File: src/rtl/biquad_sched.sv
// Time-shared biquad scheduler: L-HP, L-LP, R-HP, R-LP on one MAC, with double-buffered coefficients.
// Latency: fixed 24 clk_48 cycles from accepted sample_valid to out_valid.
// Backpressure: none; a strobe while busy is dropped and flagged on overrun. BIQUAD_SCHED_SAT_EN selects clamping over wrap.
module biquad_sched #(
    parameter int COEF_W    = 64,
    parameter int COEF_FRAC = 30,
    parameter int ACC_W     = 84
) (
    input  logic              clk_48,
    input  logic              reset_n,
    input  logic              sample_valid,
    input  logic [15:0]       left_in,
    input  logic [15:0]       right_in,
    input  logic              coef_wr_en,
    input  logic [3:0]        coef_addr,
    input  logic [COEF_W-1:0] coef_wdata,
    input  logic              coef_commit,
    output logic [15:0]       left_out,
    output logic [15:0]       right_out,
    output logic              out_valid,
    output logic              busy,
    output logic              overrun
);
    localparam int PROD_W = COEF_W + 16;

    localparam logic [1:0] S_IDLE = 2'd0;
    localparam logic [1:0] S_MAC  = 2'd1;
    localparam logic [1:0] S_WB   = 2'd2;

    logic [1:0] state;
    logic [2:0] tap;
    logic [1:0] stage;

    logic signed [15:0] left_lat, right_lat, mid_res, left_res;
    logic signed [15:0] x1_st [4];
    logic signed [15:0] x2_st [4];
    logic signed [15:0] y1_st [4];
    logic signed [15:0] y2_st [4];

    logic signed [COEF_W-1:0] coef_shadow [10];
    logic signed [COEF_W-1:0] coef_active [10];
    logic signed [COEF_W-1:0] shadow_nxt  [10];
    logic                     pending;
    logic                     apply_ok;
    logic                     do_copy;

    logic signed [ACC_W-1:0]  acc;
    logic signed [COEF_W-1:0] coef_sel;
    logic signed [15:0]       x0_cur;
    logic signed [15:0]       op_sel;
    logic signed [PROD_W-1:0] prod;
    logic signed [ACC_W-1:0]  prod_ext;
    logic signed [15:0]       y_res;

    assign busy = (state != S_IDLE);

    // A same-edge write must be visible to a same-edge copy, so the copy reads the next shadow value.
    always_comb begin
        for (int i = 0; i < 10; i++) begin
            shadow_nxt[i] = coef_shadow[i];
            if (coef_wr_en && coef_addr == 4'(i))
                shadow_nxt[i] = $signed(coef_wdata);
        end
    end

    assign apply_ok = (state == S_IDLE) || (state == S_WB && stage == 2'd3);
    assign do_copy  = apply_ok && (pending || coef_commit);

    always_ff @(posedge clk_48 or negedge reset_n) begin
        if (!reset_n) begin
            pending <= 1'b0;
            for (int i = 0; i < 10; i++) begin
                coef_shadow[i] <= '0;
                coef_active[i] <= '0;
            end
        end else begin
            for (int i = 0; i < 10; i++)
                coef_shadow[i] <= shadow_nxt[i];
            if (do_copy) begin
                for (int i = 0; i < 10; i++)
                    coef_active[i] <= shadow_nxt[i];
                pending <= 1'b0;
            end else if (coef_commit) begin
                pending <= 1'b1;
            end
        end
    end

    // HP stages take the latched input; LP stages take the HP result of the same channel.
    always_comb begin
        case (stage)
            2'd0:    x0_cur = left_lat;
            2'd2:    x0_cur = right_lat;
            default: x0_cur = mid_res;
        endcase
        case (tap)
            3'd0:    op_sel = x0_cur;
            3'd1:    op_sel = x1_st[stage];
            3'd2:    op_sel = x2_st[stage];
            3'd3:    op_sel = y1_st[stage];
            default: op_sel = y2_st[stage];
        endcase
        coef_sel = '0;
        for (int i = 0; i < 5; i++) begin
            if (tap == 3'(i))
                coef_sel = stage[0] ? coef_active[i+5] : coef_active[i];
        end
    end

    assign prod     = coef_sel * op_sel;
    assign prod_ext = {{(ACC_W-PROD_W){prod[PROD_W-1]}}, prod};

`ifdef BIQUAD_SCHED_SAT_EN
    localparam logic signed [ACC_W-1:0] SAT_MAX = ACC_W'(32767);
    localparam logic signed [ACC_W-1:0] SAT_MIN = ACC_W'(-32768);
    logic signed [ACC_W-1:0] acc_shr;

    assign acc_shr = acc >>> COEF_FRAC;

    always_comb begin
        if (acc_shr > SAT_MAX)
            y_res = 16'sh7fff;
        else if (acc_shr < SAT_MIN)
            y_res = 16'sh8000;
        else
            y_res = acc_shr[15:0];
    end
`else
    assign y_res = acc[COEF_FRAC +: 16];
`endif

    always_ff @(posedge clk_48 or negedge reset_n) begin
        if (!reset_n) begin
            state     <= S_IDLE;
            tap       <= '0;
            stage     <= '0;
            acc       <= '0;
            left_lat  <= '0;
            right_lat <= '0;
            mid_res   <= '0;
            left_res  <= '0;
            left_out  <= '0;
            right_out <= '0;
            out_valid <= 1'b0;
            overrun   <= 1'b0;
            for (int i = 0; i < 4; i++) begin
                x1_st[i] <= '0;
                x2_st[i] <= '0;
                y1_st[i] <= '0;
                y2_st[i] <= '0;
            end
        end else begin
            out_valid <= 1'b0;
            overrun   <= sample_valid && (state != S_IDLE);
            case (state)
                S_IDLE: begin
                    if (sample_valid) begin
                        left_lat  <= $signed(left_in);
                        right_lat <= $signed(right_in);
                        tap       <= '0;
                        stage     <= '0;
                        state     <= S_MAC;
                    end
                end
                S_MAC: begin
                    acc <= acc + prod_ext;
                    if (tap == 3'd4)
                        state <= S_WB;
                    else
                        tap <= tap + 3'd1;
                end
                S_WB: begin
                    acc           <= '0;
                    x2_st[stage]  <= x1_st[stage];
                    x1_st[stage]  <= x0_cur;
                    y2_st[stage]  <= y1_st[stage];
                    y1_st[stage]  <= y_res;
                    if (!stage[0])
                        mid_res <= y_res;
                    else if (stage == 2'd1)
                        left_res <= y_res;
                    tap <= '0;
                    if (stage == 2'd3) begin
                        left_out  <= left_res;
                        right_out <= y_res;
                        out_valid <= 1'b1;
                        state     <= S_IDLE;
                    end else begin
                        stage <= stage + 2'd1;
                        state <= S_MAC;
                    end
                end
                default: state <= S_IDLE;
            endcase
        end
    end
endmodule

File: config.mk
export PLATFORM = ihp-sg13g2
export DESIGN_NAME = biquad_sched
export DESIGN_NICKNAME = d
export VERILOG_FILES = /design/src/rtl/biquad_sched.sv
export SDC_FILE = /design/constraint.sdc
export NUM_CORES = 2
export LEC_CHECK = 0
export BUFFER_PORTS_ARGS = -buffer_cell sg13g2_buf_2
export CORE_MARGIN = 24
export CORE_UTILIZATION = 33
export CTS_BUF_LIST = sg13g2_buf_4
export DETAILED_ROUTE_END_ITERATION = 7
export GPL_TIMING_DRIVEN = 0
export SETUP_SLACK_MARGIN = 0.02
export SYNTH_ARGS = -nofsm -noshare
export SYNTH_HDL_FRONTEND = slang
export SYNTH_SLANG_ARGS = --single-unit
File: constraint.sdc
create_clock -name clk_48 -period 10.6 [get_ports clk_48]
set_clock_uncertainty 0.1 [all_clocks]
set_input_delay 1.59 -clock clk_48 [delete_from_list [all_inputs] [get_ports clk_48]]
set_output_delay 1.59 -clock clk_48 [all_outputs]
set_load 0.05 [all_outputs]
== Word-level counts from Yosys, hierarchy flattened ==
Cells that the tools add are included.
Widths: inputs -> output; s select.

* Output and inout port bits: 35
* Register bits: 1,726
* Input port bits: 105
* Word-level logic and storage cells: 166

* Mux-type cells: 55
* Add/subtract/negate cells: 3
* Multipliers: 1
* $lt $le $gt $ge: 2
* Eq/ne operators: 22
* Reductions and logical operators: 32
* Bitwise logic cells: 2

{| class="wikitable"
|+ Operators by type and width
! cell !! number
|-
| $mux 64 || 20
|-
| $bwmux 64 || 4
|-
| $pmux 84 s2 || 1
|-
| $mux 16 || 9
|-
| $bmux 16 s2 || 4
|-
| $add 84x80->84 || 1
|-
| $mul 64x16->80 || 1
|-
| $pmux 16 s4 || 1
|-
| $demux 16 s2 || 1
|-
| $pmux 16 s2 || 1
|-
| $eq 4x3->1 const B || 4
|-
| $logic_and 1x1->1 || 14
|-
| $pmux 3 s3 || 1
|-
| $reduce_and 3->1 || 3
|-
| $eq 4x2->1 const B || 2
|-
| $eq 4x4->1 const B || 2
|-
| $mux 2 || 4
|-
| $ne 2x2->1 const B || 4
|-
| $reduce_and 2->1 || 4
|-
| $reduce_bool 2->1 || 4
|-
| $eq 2x2->1 const B || 3
|-
| $eq 3x2->1 const B || 2
|-
| $mux 3 || 2
|-
| $pmux 2 s3 || 1
|-
| 17 further kinds || 24
|}

== Depth between registers and ports, before layout ==
* Word-level depth: 9
* Mapped depth: 53

== Worst setup path before layout ==
Ideal clock, no wire load.

* Path type: register -> register
* From: register stage[1]
* To: register acc[45]
* Path buffers: 12
* Setup time: 0.127 ns
* Cell stages (with the launch flop): 49
* Arrival: 5.323 ns
* Setup slack: 5.049 ns
* Period minus slack after synthesis: 5.551 ns
* Data required time: 10.373 ns
* Cells stage by stage: dfrbpq_1 > buf_16 > buf_16 > buf_16 > buf_8 > mux2_1 > a21o_1 > nor4_2 > buf_8 > nor2_1 > buf_1 > xnor2_1 > a221oi_1 > a22oi_1 > buf_1 > xnor2_1 > xnor2_1 > buf_2 > [13 not listed] > buf_4 > nand2_1 > a21oi_2 > or2_1 > buf_4 > a21o_1 > a21oi_2 > a221oi_1 > o21ai_1 > a21o_2 > a21oi_2 > nor2_2 > o21ai_1 > nand2_1 > a21o_1 > a22oi_1 > mux2_1 > o21ai_1

* Cells in the longest elaborated chain, start to end: 8
* Elaborated cells between the ends (all ways): 20
* Those cells by class: add/sub (1); mul (1); eq/ne (1); mux (15); bitwise (1); reduce/logical (1)

{| class="wikitable"
|+ RTL lines
! item !! line !! source
|-
| start, declared || 32 || <nowiki>logic [1:0] stage;</nowiki>
|-
| start signal, assigned || 189 || <nowiki>stage <= stage + 2'd1;</nowiki>
|-
| $not 2->3 (not written as such) || - ||
|-
| $bmux 16 s2, on equally long branches || - ||
|-
| $mux 16, on equally long branches (2 in series) || - ||
|-
| $pmux 16 s4 * || 96 || <nowiki>case (tap)</nowiki>
|-
| $mul 64x16->80 * || 110 || <nowiki>assign prod = coef_sel * op_sel;</nowiki>
|-
| $add 84x80->84 * || 166 || <nowiki>acc <= acc + prod_ext;</nowiki>
|-
| $pmux 84 s2 * || 155 || <nowiki>case (state)</nowiki>
|-
| end signal, assigned || 166 ||
|-
| end, declared || 47 || <nowiki>logic signed [ACC_W-1:0] acc;</nowiki>
|}

Mark *: on every way between the ends. The rest lies on a longest branch, timed or not. The select of a mux whose other input is x is not followed.
A chain may end at the register's enable or synchronous reset.

== Worst setup path in the final report ==
* From: register stage[0]
* To: register acc[43]

* Cells in the longest elaborated chain, start to end: 9
* Elaborated cells between the ends (all ways): 30
* Those cells by class: add/sub (1); mul (1); eq/ne (1); mux (25); bitwise (1); reduce/logical (1)

{| class="wikitable"
|+ RTL lines
! item !! line !! source
|-
| $mux 64 || 106 || <nowiki>coef_sel = stage[0] ? coef_active[i+5] : coef_active[i];</nowiki>
|-
| $mux 64 (5 in series) || 105 || <nowiki>if (tap == 3'(i))</nowiki>
|-
| $mul 64x16->80 * || 110 ||
|-
| $add 84x80->84 * || 166 ||
|-
| $pmux 84 s2 * || 155 ||
|}

Marked as above.

==> run metrics <==
status=finished, violations left; failing checks=fanout limit; row count=183; slowest cell on the critical path=buf_1; worst r2r path cells=55; Yosys top cell area share=0.3980; I/O pin total=140; hold_buf cts=0; Place WS=0.1954 ns; Min-Delay Path Class=reg2reg; CTS root buf=buf_4; WL/cell=42.37 microns; reg2reg end=acc[43]; Final Max Slew Viols=0; Worst Hold End=y1_st[23]; Total GRT Usage=0.1025; Fmax=101.1 MHz; # port buffers=69; total gr overflow=0; Core Box Area=0.4808 sq mm; fin crit period=9.892 ns; Worst Path Arrival=10.40 ns; Synth Cell Area=0.1595 sq mm; first-pass GRT wire length=631900 microns; RD Place Congestion=0.5230; pins over their fanout limit=3; clock insertion delay at the later pin of the skew report=0.75 ns; CTS tree=done; Final setup viols=0; vias in the first global route=72681; final wirelength=458800 microns; drt drc=0; Seq/Total Area, Yosys=0.3980; Main synth FF type=dfrbpq_1; initial antenna violation count=14; pin count of the biggest net entering global routing=17; Crit path required time=11.10 ns; Worst Hold Depth=2; drt first pass iters=5; Post-synth top cells=mux2_1, dfrbpq_1, xnor2_1; die span in x=743.3 microns; post-synth top area cell=dfrbpq_1; CP Class=reg2reg; CP max FO=8; Synth Net Count=9672; CTS Sinks=1296; Final WS setup=0.7081 ns; tap cells=0; syn_area_per_cell=16.68 sq um; CP Launch Type=register; final hold violation count=0; top-count cell post-synth=mux2_1; worst reg2reg path startpoint=stage[0]; HP Start=y1_st[23]; Max Cap Violations=0; ranking of synthesized cells by area=dfrbpq_1, mux2_1, xnor2_1, nand2_1, nor2_1; drt via density=7.006; DPL Wire Length=375400 microns; layout cell share with drive strength beyond 1=0.08271; DRT iter0 DRCs=5894; total CTS buffers=309; nets=10786; #FFs+latches synth=1296; Clock Pin Slew Worst Setup and Hold Paths=0.04 ns; slew of the pin with the lowest slew margin=0.9930 ns; Cell Area, Placed=0.1655 sq mm; Synthesis Warnings=1; Die Y=743.3 microns; Finished Cell Area=0.1711 sq mm; # H-tree levels=6; total number of vias=75856; Cells after Synth=9567; max incr delay on CP=0.36 ns; Finished Core Util=0.3559; Final Cycle Share=0.9332; die area=0.5525 sq mm; RSZ-0062 raised after global routing=false; R2R Setup Slk=0.71 ns; Final ANT Viol Nets=0; Clock Path Buffers=4; synth unique cells=42; Starting Density=0.3318; critical path capture point type=register; Slew HR=0.6040; P&R area growth vs syn=7.264%
==> worst max path at each step <==
stage | startpoint | to | slack (ns) | cells past startpoint
4_1_cts | stage[1] | acc[43] | 0.14 | 54
2_1_floorplan | stage[1] | acc[45] | 5.05 | 48
3_3_place_gp | reset_n | acc[20] | -7.41 | 1
3_5_place_dp | stage[1] | acc[43] | 0.20 | 54
5_1_grt | stage[0] | acc[45] | 0.05 | 55
6_report | stage[0] | acc[43] | 0.71 | 55
==> state kept, by name, indices dropped and copies added, names as in the netlist, 3 cells and up <==
signal,cells
acc,46
x2_st,64
right_lat,16
right_out,16
y1_st,32
coef_active,460
coef_shadow,460
mid_res,16
left_lat,16
left_out,16
left_res,16
y2_st,64
tap,3
x1_st,64
==> stage by stage <==
stage / TNS [ns] / hold WS, ns / instances
2_1_floorplan: 0 / 0.1622 / 9567
3_3_place_gp: -8533.19 / 0.1705 / 9636
3_5_place_dp: 0 / 0.1755 / 10370
4_1_cts: 0 / 0.1883 / 10821
5_1_grt: 0 / 0.1972 / 10821
6_report: 0 / 0.1891 / 10828
==> logic make-up (layout without fill, tap and decap cells) <==
| logic type | after synthesis | count (layout) | share of synthesized area |
|---|---|---|---|
| flops | 1296 | 1296 | 0.3980 |
| other cells | 0 | 7 | 0 |
| buf+inv | 1335 | 2589 | 0.07624 |
| compound gates | 1556 | 1556 | 0.09746 |
| simple gates | 2766 | 2766 | 0.1453 |
| mux | 1458 | 1458 | 0.1778 |
| xor+xnor | 1156 | 1156 | 0.1052 |
==> cell type report <==
type                    count  area, sq um
fillers                 30392       309700
multi-input cells        6936        83890
flip-flops and latches   1296        63490
plain buffers            1121        10980
repair buffers            803         5966
clock buffers             337         4892
inverters                 214         1179
clock inverters           114        693.1
diodes                      7        38.10
==> cells in the final DEF (no fill, tap or decap), types with 54 or more instances in the layout <==
cell type,count
or2_1,106
nand2b_1,129
nand3_1,158
a21o_1,157
buf_1,1465
dfrbpq_1,1296
buf_4,455
and2_1,131
nand3b_1,54
a21oi_1,465
buf_8,64
xor2_1,246
mux2_1,1361
a221oi_1,92
nand2_1,857
nor2_1,846
nor3_1,135
inv_1,298
a22oi_1,157
mux4_1,96
nor2b_1,99
o21ai_1,670
buf_2,261
nand4_1,63
xnor2_1,910
==> worst max-delay path, delay by kind of cell, from the launching register on <==
family	cells	cell delay [ns]
DFF	1	0.22
AOI/OAI and AO/OA	21	3.27
and+or+nand+nor	6	0.68
xor gates and xnor gates	3	0.45
muxes	3	0.49
buffers and inverters	22	4.56
==> layer usage <==
metal   wire (microns)  part of all wire  global-route usage  up-vias
Metal5            5486             0.012            0.003298        -
Metal4           37510             0.082             0.01229      192
Metal3          207900              0.45              0.1706     3466
Metal2          207900              0.45              0.2296    36422
Metal1               -                 -                   -    35776
==> what timing repair did <==
action	in CTS	in global routing
resized for setup	0	7
setup endpoints to repair	0	5
setup buffers	0	0
Power is not shown: default switching activity piles up to over one toggle a cycle in this logic, so the estimate is an artifact.
